The PDK used here is ASAP7 with modified .lib files: the timing, capacitance and power values were changed, while the .lef, .gds and wire RC files are unchanged. All results below are for the modified .lib, and differ from what the original PDK gives.

==> src/rtl/serial_frame_rx.sv <==
// serial_frame_rx: framed serial receiver (start, data, optional even parity, stop)
module serial_frame_rx #(
    parameter int DATA_W    = 4,
    parameter int PARITY_EN = 1,
    parameter int LSB_FIRST = 1
) (
    input  logic              clk,
    input  logic              rst,
    input  logic              serial_in,
    input  logic              bit_en,
    output logic [DATA_W-1:0] data_out,
    output logic              data_valid,
    output logic              parity_err,
    output logic              frame_err,
    output logic              busy,
    output logic [7:0]        frame_cnt
);
    typedef enum logic [1:0] {IDLE, DATA, PARITY, STOP} state_t;

    state_t            state;
    logic [DATA_W-1:0] shift_buf;
    logic [4:0]        bit_cnt;
    logic              par_bit;
    logic [DATA_W-1:0] shifted;
    logic              par_bad;

    assign shifted = (LSB_FIRST != 0) ? {serial_in, shift_buf[DATA_W-1:1]}
                                      : {shift_buf[DATA_W-2:0], serial_in};
    assign par_bad = (PARITY_EN != 0) && (par_bit != ^shift_buf);

    // Frame FSM; busy stays up for the cycle carrying the completion pulse
    always_ff @(posedge clk or posedge rst) begin
        if (rst) begin
            state      <= IDLE;
            shift_buf  <= '0;
            bit_cnt    <= '0;
            par_bit    <= 1'b0;
            data_out   <= '0;
            data_valid <= 1'b0;
            parity_err <= 1'b0;
            frame_err  <= 1'b0;
            busy       <= 1'b0;
            frame_cnt  <= '0;
        end else begin
            data_valid <= 1'b0;
            parity_err <= 1'b0;
            frame_err  <= 1'b0;
            busy       <= state != IDLE;
            if (bit_en) begin
                case (state)
                    IDLE: begin
                        if (!serial_in) begin
                            state   <= DATA;
                            bit_cnt <= '0;
                            busy    <= 1'b1;
                        end
                    end
                    DATA: begin
                        shift_buf <= shifted;
                        bit_cnt   <= bit_cnt + 5'd1;
                        if (bit_cnt == 5'(DATA_W - 1))
                            state <= (PARITY_EN != 0) ? PARITY : STOP;
                    end
                    PARITY: begin
                        par_bit <= serial_in;
                        state   <= STOP;
                    end
                    default: begin
                        state <= IDLE;
                        busy  <= 1'b1;
                        if (serial_in) begin
                            data_out   <= shift_buf;
                            data_valid <= 1'b1;
                            parity_err <= par_bad;
                            if (!par_bad)
                                frame_cnt <= frame_cnt + 8'd1;
                        end else begin
                            frame_err <= 1'b1;
                        end
                    end
                endcase
            end
        end
    end
endmodule

==> config.mk <==
export PLATFORM = asap7
export DESIGN_NAME = serial_frame_rx
export DESIGN_NICKNAME = d
export VERILOG_FILES = /design/src/rtl/serial_frame_rx.sv
export SDC_FILE = /design/constraint.sdc
export NUM_CORES = 1
export LEC_CHECK = 0
export ABC_AREA = 1
export BC_NLDM_LIB_FILES = /design/modified/asap7sc7p5t_AO_RVT_FF_nldm_211120.lib /design/modified/asap7sc7p5t_INVBUF_RVT_FF_nldm_220122.lib /design/modified/asap7sc7p5t_OA_RVT_FF_nldm_211120.lib /design/modified/asap7sc7p5t_SIMPLE_RVT_FF_nldm_211120.lib /design/modified/asap7sc7p5t_SEQ_RVT_FF_nldm_220123.lib
export BUFFER_PORTS_ARGS = -buffer_cell BUFx2_ASAP7_75t_R
export CAP_MARGIN = 0
export CELL_PAD_IN_SITES_DETAIL_PLACEMENT = 1
export CELL_PAD_IN_SITES_GLOBAL_PLACEMENT = 1
export CORE_ASPECT_RATIO = 1.1
export CORE_MARGIN = 3
export CORE_UTILIZATION = 51
export CORNER = BC
export DETAILED_ROUTE_END_ITERATION = 12
export PLACE_DENSITY = 0.87
export SLEW_MARGIN = 15
export SYNTH_ARGS = -nofsm -noshare
export SYNTH_HDL_FRONTEND = slang
export SYNTH_SLANG_ARGS = --single-unit
==> constraint.sdc <==
# times in ps, capacitances in fF
create_clock -name clk -period 170 [get_ports clk]
set_clock_uncertainty 20 [all_clocks]
set_input_delay 17 -clock clk [delete_from_list [all_inputs] [get_ports clk]]
set_output_delay 17 -clock clk [all_outputs]
set_load 0.5 [all_outputs]
==> asap7_excerpts/config.mk <==
# Some lines of asap7/config.mk
# The design's config.mk overrides what is set with ?=.
export DONT_USE_CELLS          = *x1p*_ASAP7* *xp*_ASAP7*
export DONT_USE_CELLS          += SDF* ICG*
export IO_PLACER_H             ?= M4
export IO_PLACER_V             ?= M5
export MIN_ROUTING_LAYER       ?= M2
export MIN_CLK_ROUTING_LAYER   ?= M4
export MAX_ROUTING_LAYER       ?= M7
==> asap7_excerpts/tech.lef <==
# Some lines of asap7/lef/asap7_tech_1x_201209.lef
LAYER M2
  TYPE ROUTING ;
  DIRECTION HORIZONTAL ;
  WIDTH 0.018 ;
  PITCH 0.045 0.036 ;
END M2
LAYER M3
  TYPE ROUTING ;
  DIRECTION VERTICAL ;
  PITCH 0.036 ;
  WIDTH 0.018 ;
END M3
LAYER M4
  TYPE ROUTING ;
  DIRECTION HORIZONTAL ;
  PITCH 0.048 ;
  WIDTH 0.024 ;
END M4
LAYER M5
  TYPE ROUTING ;
  DIRECTION VERTICAL ;
  PITCH 0.048 ;
  WIDTH 0.024 ;
END M5
LAYER M6
  TYPE ROUTING ;
  DIRECTION HORIZONTAL ;
  PITCH 0.064 ;
  WIDTH 0.032 ;
END M6
LAYER M7
  TYPE ROUTING ;
  DIRECTION VERTICAL ;
  PITCH 0.064 ;
  WIDTH 0.032 ;
  TYPE ROUTING ;
  DIRECTION VERTICAL ;
END M7
# Some lines of asap7/lef/asap7sc7p5t_28_R_1x_220121a.lef
SITE asap7sc7p5t
  CLASS CORE ;
  SIZE 0.054 BY 0.270 ;
END asap7sc7p5t
==> asap7_excerpts/setRC.tcl <==
# Some lines of asap7/setRC.tcl
# kohm/um and fF/um, for estimates until the routed wires are extracted.
set_layer_rc -layer M2 -resistance 4.62311E-02 -capacitance 1.84542E-01
set_layer_rc -layer M3 -resistance 3.63251E-02 -capacitance 1.53955E-01
set_layer_rc -layer M4 -resistance 2.03083E-02 -capacitance 1.89434E-01
set_layer_rc -layer M5 -resistance 1.93005E-02 -capacitance 1.71593E-01
set_layer_rc -layer M6 -resistance 1.18619E-02 -capacitance 1.76146E-01
set_layer_rc -layer M7 -resistance 1.25311E-02 -capacitance 1.47030E-01
set_wire_rc -signal -resistance 3.23151E-02 -capacitance 1.73323E-01
set_wire_rc -clock -resistance 5.13971E-02 -capacitance 1.44549E-01
==> asap7_excerpts/modified/cells.lib <==
/* modified .lib (not the original values) */
/* Excerpt of the modified library that the flow read. It holds, for a selection of cell families,
   the type with the most total area after synthesis of run 1. Some cells of the worst setup path
   after layout of run 1 are included. Delay tables are given for some arcs of that path, cut to the
   rows and columns near its slews and loads. Further tables are examples, with their first few
   index points only. All files have the units and conditions of the first. Everything else is left
   out. */
/* /design/modified/asap7sc7p5t_AO_RVT_FF_nldm_211120.lib (modified) */
library (asap7sc7p5t_AO_RVT_FF_nldm_211120) {
  delay_model : table_lookup;
  capacitive_load_unit (1,ff);
  leakage_power_unit : "1pW";
  time_unit : "1ps";
  voltage_unit : "1V";
  input_threshold_pct_fall : 50;
  input_threshold_pct_rise : 50;
  nom_voltage : 0.77;
  output_threshold_pct_fall : 50;
  output_threshold_pct_rise : 50;
  slew_lower_threshold_pct_fall : 10;
  slew_lower_threshold_pct_rise : 10;
  slew_upper_threshold_pct_fall : 90;
  slew_upper_threshold_pct_rise : 90;
  lu_table_template (delay_template_7x7_x1) {
    variable_1 : input_net_transition;
    variable_2 : total_output_net_capacitance;
  }
  cell (AO21x1_ASAP7_75t_R) {
    area : 0.08748;
    leakage_power () {
      value : 89.3965;
    }
    pin (Y) {
      direction : output;
      function : "(A1 * A2) + (B)";
      timing () {
        related_pin : "A1";
        timing_sense : positive_unate;
        timing_type : combinational;
        cell_rise (delay_template_7x7_x1) {
          index_1 ("5, 10, 20");
          index_2 ("0.72, 1.44, 2.88");
          values ( \
            "10.3366, 12.2435, 15.659", \
            "11.0726, 12.9826, 16.3936", \
            "12.2912, 14.2362, 17.6834" \
          );
        }
      }
    }
    pin (A1) {
      direction : input;
      capacitance : 0.508407;
    }
    pin (A2) {
      direction : input;
      capacitance : 0.520022;
    }
    pin (B) {
      direction : input;
      capacitance : 0.52026;
    }
  }
}
/* /design/modified/asap7sc7p5t_INVBUF_RVT_FF_nldm_220122.lib (modified) */
library (asap7sc7p5t_INVBUF_RVT_FF_nldm_211120) {
  lu_table_template (delay_template_7x7_x1) {
    variable_1 : input_net_transition;
    variable_2 : total_output_net_capacitance;
  }
  cell (BUFx2_ASAP7_75t_R) {
    area : 0.0729;
    pin (Y) {
      direction : output;
      function : "A";
      timing () {
        related_pin : "A";
        timing_sense : positive_unate;
        timing_type : combinational;
        cell_rise (delay_template_7x7_x1) {
          index_1 ("10, 20");
          index_2 ("1.44, 2.88");
          values ( \
            "12.65, 14.6801", \
            "15.0548, 17.0722" \
          );
        }
      }
    }
    pin (A) {
      direction : input;
      capacitance : 0.490486;
    }
  }
  cell (BUFx6f_ASAP7_75t_R) {
    area : 0.1458;
    leakage_power () {
      value : 203.525;
    }
    pin (Y) {
      direction : output;
      function : "A";
    }
    pin (A) {
      direction : input;
      capacitance : 1.13319;
    }
  }
  cell (INVx1_ASAP7_75t_R) {
    area : 0.04374;
    leakage_power () {
      value : 25.4406;
    }
    pin (Y) {
      direction : output;
      function : "!A";
      timing () {
        related_pin : "A";
        timing_sense : negative_unate;
        timing_type : combinational;
        cell_rise (delay_template_7x7_x1) {
          index_1 ("10, 20, 40");
          index_2 ("2.88, 5.76");
          values ( \
            "8.18233, 13.1221", \
            "10.4483, 15.3906", \
            "13.9365, 19.8956" \
          );
        }
      }
    }
    pin (A) {
      direction : input;
      capacitance : 0.629019;
    }
  }
}
/* /design/modified/asap7sc7p5t_OA_RVT_FF_nldm_211120.lib (modified) */
library (asap7sc7p5t_OA_RVT_FF_nldm_211120) {
  lu_table_template (delay_template_7x7_x1) {
    variable_1 : input_net_transition;
    variable_2 : total_output_net_capacitance;
  }
  power_lut_template (power_template_7x7_x1) {
    variable_1 : input_transition_time;
    variable_2 : total_output_net_capacitance;
  }
  cell (OAI21x1_ASAP7_75t_R) {
    area : 0.11664;
    leakage_power () {
      value : 78.7542;
    }
    pin (Y) {
      direction : output;
      function : "(!A1 * !A2) + (!B)";
      timing () {
        related_pin : "A1";
        timing_sense : negative_unate;
        timing_type : combinational;
        cell_rise (delay_template_7x7_x1) {
          index_1 ("5, 10, 20");
          index_2 ("0.72, 1.44, 2.88");
          values ( \
            "4.11701, 5.15162, 7.15338", \
            "4.92994, 5.94832, 7.9562", \
            "6.28663, 7.54623, 9.69705" \
          );
        }
      }
      internal_power () {
        related_pin : "B";
        when : "(!A1 * A2)";
        rise_power (power_template_7x7_x1) {
          index_1 ("5, 10");
          index_2 ("0.72, 1.44, 2.88");
          values ( \
            "0.511097, 0.52098, 0.534725", \
            "0.499257, 0.505221, 0.517821" \
          );
        }
      }
    }
    pin (A1) {
      direction : input;
      capacitance : 1.01615;
    }
    pin (A2) {
      direction : input;
      capacitance : 0.884714;
    }
    pin (B) {
      direction : input;
      capacitance : 1.13069;
    }
  }
}
/* /design/modified/asap7sc7p5t_SIMPLE_RVT_FF_nldm_211120.lib (modified) */
library (asap7sc7p5t_SIMPLE_RVT_FF_nldm_250407) {
  lu_table_template (delay_template_7x7) {
    variable_1 : input_net_transition;
    variable_2 : total_output_net_capacitance;
  }
  power_lut_template (power_template_7x7) {
    variable_1 : input_transition_time;
    variable_2 : total_output_net_capacitance;
  }
  cell (AND3x1_ASAP7_75t_R) {
    area : 0.08748;
    cell_leakage_power : 38.6894;
    leakage_power () {
      value : 38.6894;
    }
    pin (Y) {
      direction : output;
      function : "(A * B * C)";
      timing () {
        related_pin : "A";
        timing_sense : positive_unate;
        timing_type : combinational;
        cell_rise (delay_template_7x7) {
          index_1 ("5, 10, 20");
          index_2 ("0.72, 1.44");
          values ( \
            "8.97926, 10.4386", \
            "9.69511, 11.1464", \
            "11.1141, 12.573" \
          );
        }
      }
    }
    pin (A) {
      direction : input;
      capacitance : 0.679455;
    }
    pin (B) {
      direction : input;
      capacitance : 0.636945;
    }
    pin (C) {
      direction : input;
      capacitance : 0.671234;
    }
  }
  cell (NAND2x1_ASAP7_75t_R) {
    area : 0.08748;
    cell_leakage_power : 85.4367;
    leakage_power () {
      value : 85.4367;
    }
    pin (Y) {
      direction : output;
      function : "(!A) + (!B)";
      timing () {
        related_pin : "A";
        timing_sense : negative_unate;
        timing_type : combinational;
        cell_rise (delay_template_7x7) {
          index_1 ("5, 10");
          index_2 ("0.72, 1.44, 2.88");
          values ( \
            "6.66925, 8.39119, 11.7384", \
            "8.07882, 9.81105, 13.181" \
          );
        }
      }
    }
    pin (A) {
      direction : input;
      capacitance : 1.13293;
    }
    pin (B) {
      direction : input;
      capacitance : 1.13458;
    }
  }
  cell (NOR2x1_ASAP7_75t_R) {
    area : 0.08748;
    cell_leakage_power : 29.3587;
    leakage_power () {
      value : 29.3587;
    }
    pin (Y) {
      direction : output;
      function : "(!A * !B)";
      timing () {
        related_pin : "A";
        timing_sense : negative_unate;
        timing_type : combinational;
        cell_rise (delay_template_7x7) {
          index_1 ("5, 10");
          index_2 ("0.72, 1.44, 2.88");
          values ( \
            "4.32459, 5.52863, 7.88357", \
            "5.10138, 6.34385, 8.71057" \
          );
        }
      }
    }
    pin (A) {
      direction : input;
      capacitance : 0.958707;
    }
    pin (B) {
      direction : input;
      capacitance : 0.971687;
    }
  }
  cell (TIEHIx1_ASAP7_75t_R) {
    area : 0.04374;
    cell_leakage_power : 0.847549;
    leakage_power () {
      value : 0.847549;
    }
    pin (H) {
      direction : output;
      function : "1";
    }
  }
  cell (XOR2x2_ASAP7_75t_R) {
    area : 0.16038;
    cell_leakage_power : 108.827;
    leakage_power () {
      value : 108.827;
    }
    pin (Y) {
      direction : output;
      function : "(A * !B) + (!A * B)";
      timing () {
        related_pin : "A";
        timing_sense : non_unate;
        timing_type : combinational;
        cell_rise (delay_template_7x7) {
          index_1 ("5, 10");
          index_2 ("1.44, 2.88, 5.76");
          values ( \
            "12.6743, 14.0928, 16.5074", \
            "13.4794, 14.9001, 17.3143" \
          );
        }
      }
      internal_power () {
        related_pin : "B";
        rise_power (power_template_7x7) {
          index_1 ("5, 10, 20");
          index_2 ("1.44, 2.88, 5.76");
          values ( \
            "1.81153, 1.83045, 1.86166", \
            "1.79437, 1.81712, 1.84182", \
            "1.78466, 1.80599, 1.83366" \
          );
        }
      }
    }
    pin (A) {
      direction : input;
      capacitance : 0.91616;
    }
    pin (B) {
      direction : input;
      capacitance : 0.995201;
    }
  }
}
/* /design/modified/asap7sc7p5t_SEQ_RVT_FF_nldm_220123.lib (modified) */
library (asap7sc7p5t_SEQ_RVT_FF_nldm_220123) {
  lu_table_template (delay_template_7x7) {
    variable_1 : input_net_transition;
    variable_2 : total_output_net_capacitance;
  }
  power_lut_template (passive_power_template_7x1) {
    variable_1 : input_transition_time;
  }
  cell (DFFASRHQNx1_ASAP7_75t_R) {
    area : 0.37908;
    leakage_power () {
      value : 135.376;
    }
    pin (QN) {
      direction : output;
      function : "IQN";
      timing () {
        related_pin : "CLK";
        timing_sense : non_unate;
        timing_type : rising_edge;
        cell_fall (delay_template_7x7) {
          index_1 ("20, 40");
          index_2 ("1.44, 2.88, 5.76");
          values ( \
            "26.4166, 30.1485, 35.8307", \
            "28.8632, 32.5897, 38.2765" \
          );
        }
      }
    }
    pin (CLK) {
      direction : input;
      capacitance : 0.603782;
      internal_power () {
        when : "(!D * !RESETN * !SETN * !QN)";
        rise_power (passive_power_template_7x1) {
          index_1 ("5, 10, 20");
          values ( \
            "0.38133, 0.375812, 0.370468" \
          );
        }
      }
    }
    pin (D) {
      direction : input;
      capacitance : 0.748115;
    }
    pin (RESETN) {
      direction : input;
      capacitance : 0.963491;
    }
    pin (SETN) {
      direction : input;
      capacitance : 1.39735;
    }
    ff (IQN,IQNN) {
      clear : "!SETN";
      clocked_on : "CLK";
      next_state : "!D";
      preset : "!RESETN";
    }
  }
}
(results with the modified .lib)
### Cells and area after synthesis of run 1, for the excerpt's cell types

Cells by type
* DFFASRHQNx1: number 28, area of all instances 10.614 um^2
* OAI21x1: number 24, area of all instances 2.799 um^2
* XOR2x2: number 13, area of all instances 2.085 um^2
* AO21x1: number 16, area of all instances 1.400 um^2
* NOR2x1: number 15, area of all instances 1.312 um^2
* INVx1: number 27, area of all instances 1.181 um^2
* AND3x1: number 8, area of all instances 0.700 um^2
* NAND2x1: number 4, area of all instances 0.350 um^2
* BUFx6f: number 2, area of all instances 0.292 um^2
* TIEHIx1: number 1, area of all instances 0.044 um^2
* types not in the excerpt (13): number 20, area of all instances 2.406 um^2
* all cells: number 158, area of all instances 23.182 um^2

### Slew, load and delay along the final worst setup path of run 1

Extracted parasitics: loads include the wires, and delays are computed at the effective capacitance, not at the whole load.

* path kind: register to output
* clock arrival at the launching flip-flop: 34.7 ps

Arcs
* DFFASRHQNx1: pins CLK -> QN, transitions rise -> fall, input wire delay 0.0 ps, input transition 34.7 ps, fanout 2, load 1.80 fF, cell delay 29.1 ps, arrival at the output 63.8 ps
* INVx1: pins A -> Y, transitions fall -> rise, input wire delay 0.1 ps, input transition 12.7 ps, fanout 5, load 3.94 fF, cell delay 10.5 ps, arrival at the output 74.4 ps
* BUFx2: pins A -> Y, transitions rise -> rise, input wire delay 0.2 ps, input transition 17.4 ps, fanout 1, load 0.91 fF, cell delay 13.6 ps, arrival at the output 88.3 ps

* arrival time: 88.4 ps
* data required time: 133.0 ps
* slack: 44.6 ps

(results with the modified .lib)
==> results of run 1 <==
[registers in the layout, indices dropped and copies added, names as in the netlist]
register and count:
bit_cnt 5, par_bit 1, busy 1, state 2
frame_err 1, parity_err 1, frame_cnt 8, data_valid 1
shift_buf 4, data_out 4
[how the worst max path moves through the flow]
stage	startpoint	end	cells past startpoint
2_1_floorplan	state[0]	frame_cnt[1]	6
3_3_place_gp	par_bit	frame_cnt[0]	5
3_5_place_dp	state[1]	bit_cnt[0]	4
4_1_cts	frame_cnt[4]	frame_cnt[4]	2
5_1_grt	frame_cnt[4]	frame_cnt[4]	2
6_report	frame_cnt[4]	frame_cnt[4]	2
[cell usage after synthesis]
cell	instances
TIEHIx1	1
AO21x1	16
DFFASRHQNx1	28
AND2x2	5
NAND2x1	4
BUFx6f	2
XOR2x1	1
INVx1	27
INVx8	1
XNOR2x2	1
OA21x2	2
BUFx3	1
AND3x4	1
OAI21x1	24
AO21x2	1
NOR2x1	15
AND4x1	1
INVx2	2
NOR2x2	2
BUFx12f	1
AND3x1	8
XOR2x2	13
AOI21x1	1
[through the flow]
step                      hold slack (ps)  setup WS, ps  instances
final                                3.88          44.6        265
after global routing                 1.48          40.8        265
after CTS                            1.13          43.3        265
after detailed placement             7.58          52.9        251
after global placement               6.86          55.1        251
after floorplan                   -0.0463          58.5        185
[cells by family (layout without fill, tap and decap cells)]
logic type	Yosys count	after routing	share of synthesized area, %
XOR/XNOR	15	15	10.4
buffers and inverters	34	64	8.99
AND/OR/NAND/NOR	36	36	14.7
AO/OA/AOI/OAI	44	44	19.9
other	1	28	0.189
flip-flops	28	28	45.8
[tightest hold or removal path: stages]
cell and delay, ps:
BUFx2 9, BUFx2 10, BUFx2 16, AO21x1 14
[power breakdown]
part	total [W]	switching, W	internal [W]	leakage (nW)
Clock	0.000119	0.0000859	0.0000333	0.153
Sequential	0.000435	0.0000868	0.000348	2.15
Combinational	0.000629	0.000288	0.000340	7.82
[final cells by class]
cell class / count / share of cell area [%]
sequential: 28 / 38.3
clock inverter: 1 / 0.316
multi-input combinational: 95 / 37.7
tie: 28 / 4.42
inverter: 30 / 5.21
timing repair buffer: 30 / 7.95
clock buffer: 3 / 0.790
tap: 50 / 5.27
[repair_timing]
action | in CTS | in global routing
setup buffers | 0 | 0
endpoints found under the hold margin | 56 | 0
hold buffers | 10 | 0
[routing by layer]
metal / vias up / GRT usage (%) / share of wire, %
M6: 0 / 0 / 0
M7: - / 0 / 0
M5: 0 / 0.736 / 1.4
M3: 58 / 7.86 / 56
M1: 577 / - / -
M2: 827 / 6.48 / 35
M4: 12 / 0.945 / 6.5
==> results.py, run 1 <==
metrics = {
    "clocking": {
        "root_buffer": "BUFx2",
        "htree_levels": 1,
        "clockBufferDepth": 2,
        "cts.sinks": 28,
        "post_cts_resized": 0,
        "clock_latency_ps": 35,
        "clkTransAtPathRegs_ps": 35,
        "numCtsBuffers": 3,
        "cts_tree": "built",
    },
    "timing": {
        "setup_tns_ps": 0,
        "setup_viol": 0,
        "fmax_mhz": 7970,
        "relSlewSlack_pct": 78.7,
        "rsz0062_at_grt": "no",
        "hold_viol": 0,
        "drv_slew": 0,
        "worst_pin_slew_ps": 68.3,
        "post-route-min-period_ps": 125,
        "finalCritPeriodShare_pct": 73.8,
    },
    "route": {
        "routed-wl-m3_um": 242,
        "wl_m4_um": 28,
        "dr.pass1.iters": 3,
        "postRouteAntennaNets": 0,
        "drc": 0,
        "via_per_inst": 5.56,
        "vias": 1474,
        "drt-initial-drc-count": 28,
        "post_drt_wl_per_cell_um": 1.62,
        "wirelength_um": 430,
        "wl_m2_um": 151,
    },
    "placed_design": {
        "io_buffers": 19,
        "place_congestion": 0.499,
        "placed_area_um2": 26.7,
        "hpwl_um": 333,
    },
    "synth": {
        "ys_seq_area_share_pct": 45.8,
        "yosys_warnings": 1,
        "syn_avg_cell_area_um2": 0.147,
        "yosysTopAreaCellShare_pct": 45.8,
        "yosys-top-cells-area": "DFFASRHQNx1, OAI21x1, XOR2x2, AO21x1, NOR2x1",
        "netlist_instances": 158,
        "netlist_area_um2": 23.2,
        "ys_types": 23,
        "ys_ff_latch": 28,
        "synth_area_leader_cell": "DFFASRHQNx1",
    },
    "worst_setup_path": {
        "endpoint_kind": "primary output",
        "r2r_setup_slack_ps": 48,
        "r2r-start": "state[1]",
        "slowest_stage": "DFFASRHQNx1",
        "path_cells": "INVx1 -> BUFx2",
        "r2r.worst_path.cells": 4,
        "crit_buf_inv": 2,
        "r2r-end": "frame_cnt[1]",
        "cp_max_fo": 5,
        "startpoint_type": "flip-flop",
        "critPathKind": "reg -> out",
        "cp_top_family": "flip-flops",
        "cpPeakStageDelay_ps": 29,
        "crit_required_ps": 133,
        "crit_arrival_ps": 88,
    },
    "worst_hold_path": {
        "whs_endpoint": "busy",
        "min_from": "bit_en",
        "worst_hold_path_type": "in -> reg",
        "min_path_cells": 4,
    },
    "pwr": {
        "leakagePower_nw": 10.1,
        "power_w": 0.00118,
        "powerDensity_nw_per_um2": 42700,
        "irDropWorstVdd_uv": 10400,
    },
    "finish": {
        "nets": 220,
        "layout_common_cells": "BUFx2, DFFASRHQNx1, TIEHIx1",
        "stdcell_area_um2": 27.7,
        "regArea_um2": 10.6,
        "area_growth_pct": 19.4,
        "multi_input_area_um2": 10.4,
        "drive_gt1_share_pct": 28.8,
        "final_common_cell": "BUFx2",
        "utilization_pct": 64.4,
        "diodes": 0,
        "fillers": 342,
    },
    "global_routing": {
        "grt_first_pass_wirelength_um": 701,
        "grt_max_degree": 29,
        "first_global_vias": 1484,
        "grt-ovfl-total": 0,
        "grtUsageTotal_pct": 3.36,
    },
    "floorplanning": {
        "die-area_um2": 162,
        "rows": 25,
        "ios": 20,
        "die_w_um": 12.4,
        "core_um2": 43.0,
        "initial_utilization_pct": 53.9,
        "die_h_um": 13.1,
    },
    "run_status": {
        "status": "finished, final reports clean",
    },
    "run": {
        "maxCapViolCount": 0,
    },
}
No activity file was read; power rests on OpenSTA's default activity.
==> run 2: changes to the inputs <==
Settings changed: CORE_UTILIZATION 51 to 43, PLACE_DENSITY 0.87 to 0.79.
Clock period 170 ps to 110 ps, I/O delays scaled along.
(results with the modified .lib)
==> run 2 against run 1 <==
The flow now finishes with violations (negative setup slack). Final cell count increased by 19%. Largest cell class is now multi-input gates. Sequential power increased by 45%. Flip-flop and latch count unchanged. Highest routed layer unchanged. Setup slack got worse by 56 ps. Critical endpoint is now frame_cnt[0]. Largest power group unchanged. Utilization rose by 0.26 points. Final area rose by 19%. Routed wire length increased by 24%. Register-to-register slack got worse by 53 ps. Total power rose by 90%. Worst hold slack worse by 1.9 ps. Critical path type unchanged. Clock power grew 56%.
==> results.py, run 2 (synthesized netlist as in run 1, its figures left out) <==
metrics = {
    "placed_design": {
        "placed_area_um2": 27.5,
        "place_congestion": 0.516,
        "io_buffers": 19,
        "hpwl_um": 346,
    },
    "route": {
        "wirelength_um": 533,
        "post_drt_wl_per_cell_um": 1.69,
        "drt-initial-drc-count": 52,
        "vias": 1696,
        "via_per_inst": 5.37,
        "dr.pass1.iters": 4,
        "drc": 0,
        "postRouteAntennaNets": 0,
    },
    "timing": {
        "hold_viol": 0,
        "fmax_mhz": 8230,
        "setup_ws_ps": -11.5,
        "worst_pin_slew_ps": 42.5,
        "finalCritPeriodShare_pct": 110,
        "relSlewSlack_pct": 86.7,
        "setup_tns_ps": -51.2,
        "post-route-min-period_ps": 122,
        "setup_viol": 19,
        "drv_slew": 0,
        "rsz0062_at_grt": "yes",
        "whs_ps": 2.01,
    },
    "clocking": {
        "cts_tree": "built",
        "clock_latency_ps": 36,
        "clockBufferDepth": 2,
        "cts.sinks": 28,
        "root_buffer": "BUFx2",
        "clkTransAtPathRegs_ps": 36,
        "numCtsBuffers": 3,
        "htree_levels": 1,
    },
    "global_routing": {
        "grt_first_pass_wirelength_um": 775,
        "first_global_vias": 1660,
        "grt_max_degree": 29,
        "grtUsageTotal_pct": 3.26,
        "grt-ovfl-total": 0,
    },
    "floorplanning": {
        "die-area_um2": 178,
        "ios": 20,
        "rows": 27,
        "die_w_um": 13,
        "die_h_um": 13.7,
        "core_um2": 50.8,
        "initial_utilization_pct": 45.7,
    },
    "run_status": {
        "status": "finished, violations left",
        "violations": "negative setup slack",
    },
    "finish": {
        "layout_common_cells": "BUFx3, DFFASRHQNx1, TIEHIx1",
        "top_regs": "frame_cnt x8, bit_cnt x5",
        "stdcell_area_um2": 32.8,
        "area_growth_pct": 41.6,
        "drive_gt1_share_pct": 45.0,
        "nets": 267,
        "largest_reg_flops": 8,
        "utilization_pct": 64.6,
        "diodes": 0,
        "final_common_cell": "BUFx3",
        "regMostFlops": "frame_cnt",
    },
    "run": {
        "maxCapViolCount": 0,
    },
    "worst_hold_path": {
        "worst_hold_path_type": "in -> async",
    },
    "pwr": {
        "irDropWorstVdd_uv": 17600,
        "leakagePower_nw": 14.6,
        "power_w": 0.00225,
        "powerDensity_nw_per_um2": 68600,
    },
    "worst_setup_path": {
        "r2r.worst_path.cells": 5,
        "endpoint_kind": "primary output",
        "cp_max_fo": 2,
        "startpoint_type": "flip-flop",
        "r2r_setup_slack_ps": -5,
        "crit_required_ps": 79,
        "r2r-start": "shift_buf[1]",
        "cp-endpoint": "frame_cnt[0]",
        "crit_arrival_ps": 91,
        "critical_path.startpoint": "frame_cnt[0]",
        "critPathKind": "reg -> out",
        "r2r-end": "frame_cnt[4]",
    },
}
run 2: critical path, cell delays in order, from the launching register on:
cell         delay, ps
DFFASRHQNx1         30
BUFx6f              13
INVx2                2
BUFx3                9
run 2: worst min path at each step:
stage | endpoint | slack, ps
2_1_floorplan | frame_err | -6
3_3_place_gp | frame_cnt[7] | 7
3_5_place_dp | frame_cnt[7] | 8
4_1_cts | par_bit | 1
5_1_grt | par_bit | 2
6_report | frame_cnt[6] | 2
run 2: layout make-up:
class / count / area, µm²
Clock inverter: 1 / 0.0875
Clock buffer: 3 / 0.219
Sequential cell: 28 / 10.6
Timing Repair Buffer: 77 / 6.81
Tap cell: 54 / 1.57
Fill cell: 394 / 18.0
Inverter: 30 / 1.56
Multi-Input combinational cell: 95 / 10.7
Tie cell: 28 / 1.22
run 2: timing repair:
| item | CTS | global route |
|---|---|---|
| setup endpoints to repair | 24 | 33 |
| resized for setup | 24 | 7 |
| pin swaps | 11 | 7 |
| endpoints found under the hold margin | 56 | 0 |
| setup buffers | 24 | 14 |
| hold buffers | 11 | 0 |
run 2: power breakdown:
part	internal [W]	switching [W]	leakage (nW)
registers	0.000538	0.0000942	2.15
clock network	0.0000515	0.000135	0.153
logic	0.000849	0.000584	12.3
run 2: metal layers:
layer	global-route usage (%)	routed length [µm]
M2	6.13	184
M3	7.73	303
M4	0.948	37
M5	0.663	7
M6	0	0
M7	0	0
run 2: metrics by stage:
| step | instances | worst slack (ps) |
|---|---|---|
| global placement | 263 | 0.431 |
| floorplan | 185 | 0.0525 |
| global route | 316 | -15.7 |
| detailed placement | 263 | -2.02 |
| finish | 316 | -11.5 |
| CTS | 302 | -10.9 |
==> run 3: changes to the inputs <==
Settings changed: CTS_CLUSTER_DIAMETER from default to 20, RECOVER_POWER from default to 100.
(results with the modified .lib)
==> run 3 against run 2 <==
The flow still finishes with violations (negative setup slack). Routed wire length unchanged. Critical path depth unchanged. Count of clock-buffer cells in the layout unchanged. Via count unchanged. Utilization decreased by 0.34 points. Critical path type unchanged. Critical endpoint unchanged. Largest cell class unchanged.
==> results.py, run 3 (synthesized netlist as in run 1, its figures left out) <==
metrics = {
    "run_status": {
        "status": "finished, violations left",
        "violations": "negative setup slack",
    },
    "floorplanning": {
        "initial_utilization_pct": 45.7,
        "core_um2": 50.8,
        "die-area_um2": 178,
        "die_h_um": 13.7,
        "ios": 20,
        "die_w_um": 13,
        "rows": 27,
    },
    "route": {
        "drc": 0,
        "drt-initial-drc-count": 50,
        "routed-wl-m3_um": 303,
        "postRouteAntennaNets": 0,
        "post_drt_wl_per_cell_um": 1.69,
        "vias": 1696,
        "via_per_inst": 5.37,
        "wl_m2_um": 184,
        "dr.pass1.iters": 4,
        "wl_m4_um": 37,
        "wirelength_um": 533,
    },
    "placed_design": {
        "io_buffers": 19,
        "place_congestion": 0.516,
        "hpwl_um": 346,
    },
    "clocking": {
        "cts_tree": "built",
        "cts.sinks": 28,
        "numCtsBuffers": 3,
        "clock_latency_ps": 36,
        "clockBufferDepth": 2,
        "htree_levels": 1,
        "root_buffer": "BUFx2",
        "clkTransAtPathRegs_ps": 36,
    },
    "worst_setup_path": {
        "crit_arrival_ps": 91,
        "r2r.worst_path.cells": 4,
        "endpoint_kind": "primary output",
        "crit_required_ps": 79,
        "cp_max_fo": 2,
        "critPathKind": "reg -> out",
        "startpoint_type": "flip-flop",
    },
    "timing": {
        "setup_viol": 23,
        "whs_ps": 2.80,
        "drv_slew": 0,
        "worst_pin_slew_ps": 94.9,
        "rsz0062_at_grt": "yes",
        "setup_ws_ps": -11.5,
        "relSlewSlack_pct": 70.4,
        "finalCritPeriodShare_pct": 110,
        "hold_viol": 0,
        "fmax_mhz": 8230,
        "post-route-min-period_ps": 122,
    },
    "pwr": {
        "powerDensity_nw_per_um2": 68800,
        "leakagePower_nw": 14.5,
        "power_w": 0.00225,
        "irDropWorstVdd_uv": 17600,
    },
    "global_routing": {
        "first_global_vias": 1660,
        "grt_max_degree": 29,
        "grtUsageTotal_pct": 3.26,
        "grt-ovfl-total": 0,
        "grt_first_pass_wirelength_um": 775,
    },
    "worst_hold_path": {
        "min_path_cells": 5,
        "worst_hold_path_type": "in -> reg",
    },
    "finish": {
        "final_common_cell": "BUFx3",
        "nets": 267,
        "regMostFlops": "frame_cnt",
        "drive_gt1_share_pct": 45.0,
        "top_regs": "frame_cnt x8, bit_cnt x5",
        "diodes": 0,
        "area_growth_pct": 40.8,
        "largest_reg_flops": 8,
        "utilization_pct": 64.3,
        "layout_common_cells": "BUFx3, DFFASRHQNx1, TIEHIx1",
    },
    "run": {
        "maxCapViolCount": 0,
    },
}
[run 3: cell types whose count changed in the layout (fill, tap and decap cells not counted)]
cell    delta
AND3x4     -1
BUFx2      +1
AND3x2     +1
BUFx6f     -1
[run 3: final cells by class]
class,instances,area (µm²)
fillers,397,18.1
multi-input cells,95,10.6
flip-flops and latches,28,10.6
repair buffers,77,6.74
well taps,54,1.57
inverters,30,1.56
tie cells,28,1.22
clock buffers,3,0.219
clock inverters,1,0.0875
[run 3: where the power goes]
group / switching (W) / internal, W / leakage, nW
Clock: 0.000135 / 0.0000515 / 0.153
Combinational: 0.000582 / 0.000846 / 12.2
Sequential: 0.0000941 / 0.000538 / 2.15
[run 3: worst paths after layout]
| path | start | end | slack, ps |
|---|---|---|---|
| max in group asynchronous | rst | frame_cnt[3] | 28 |
| min in group asynchronous | rst | frame_cnt[6] | 20 |
| setup reg to reg | state[1] | frame_cnt[7] | -6 |
| hold reg to reg | bit_cnt[3] | bit_cnt[3] | 12 |
| hold / removal | serial_in | par_bit | 3 |
| setup / recovery | frame_cnt[0] | frame_cnt[0] | -12 |
[run 3: layer usage]
metal | up-vias | track usage [%] | share of wire (%)
M7 | - | 0 | 0
M6 | 0 | 0 | 0
M5 | 0 | 0.663 | 1.3
M4 | 14 | 0.948 | 6.9
M3 | 77 | 7.73 | 57
M2 | 933 | 6.13 | 35
M1 | 672 | - | -
[run 3: repair_timing]
item	CTS	global route
gates cloned	0	0
endpoints found under the hold margin	56	0
hold buffers	11	0
setup endpoints to repair	24	33
setup buffers	24	14
gates resized for setup	24	7
pin swaps	11	7
[run 3: metrics by stage]
stage	setup TNS, ps	setup slack, ps	instance area, µm²	std cells
after floorplan	0	0.0525	24.4	185
after global placement	0	0.431	27.5	263
after detailed placement	-3.69	-2.02	27.5	263
after CTS	-41.1	-10.9	31.3	302
after global routing	-174	-15.7	32.6	316
final	-72.4	-11.5	32.6	316
[run 3: critical path: stages (launching register included)]
cell and delay [ps]:
DFFASRHQNx1 30, BUFx6f 13, INVx2 2, BUFx3 9
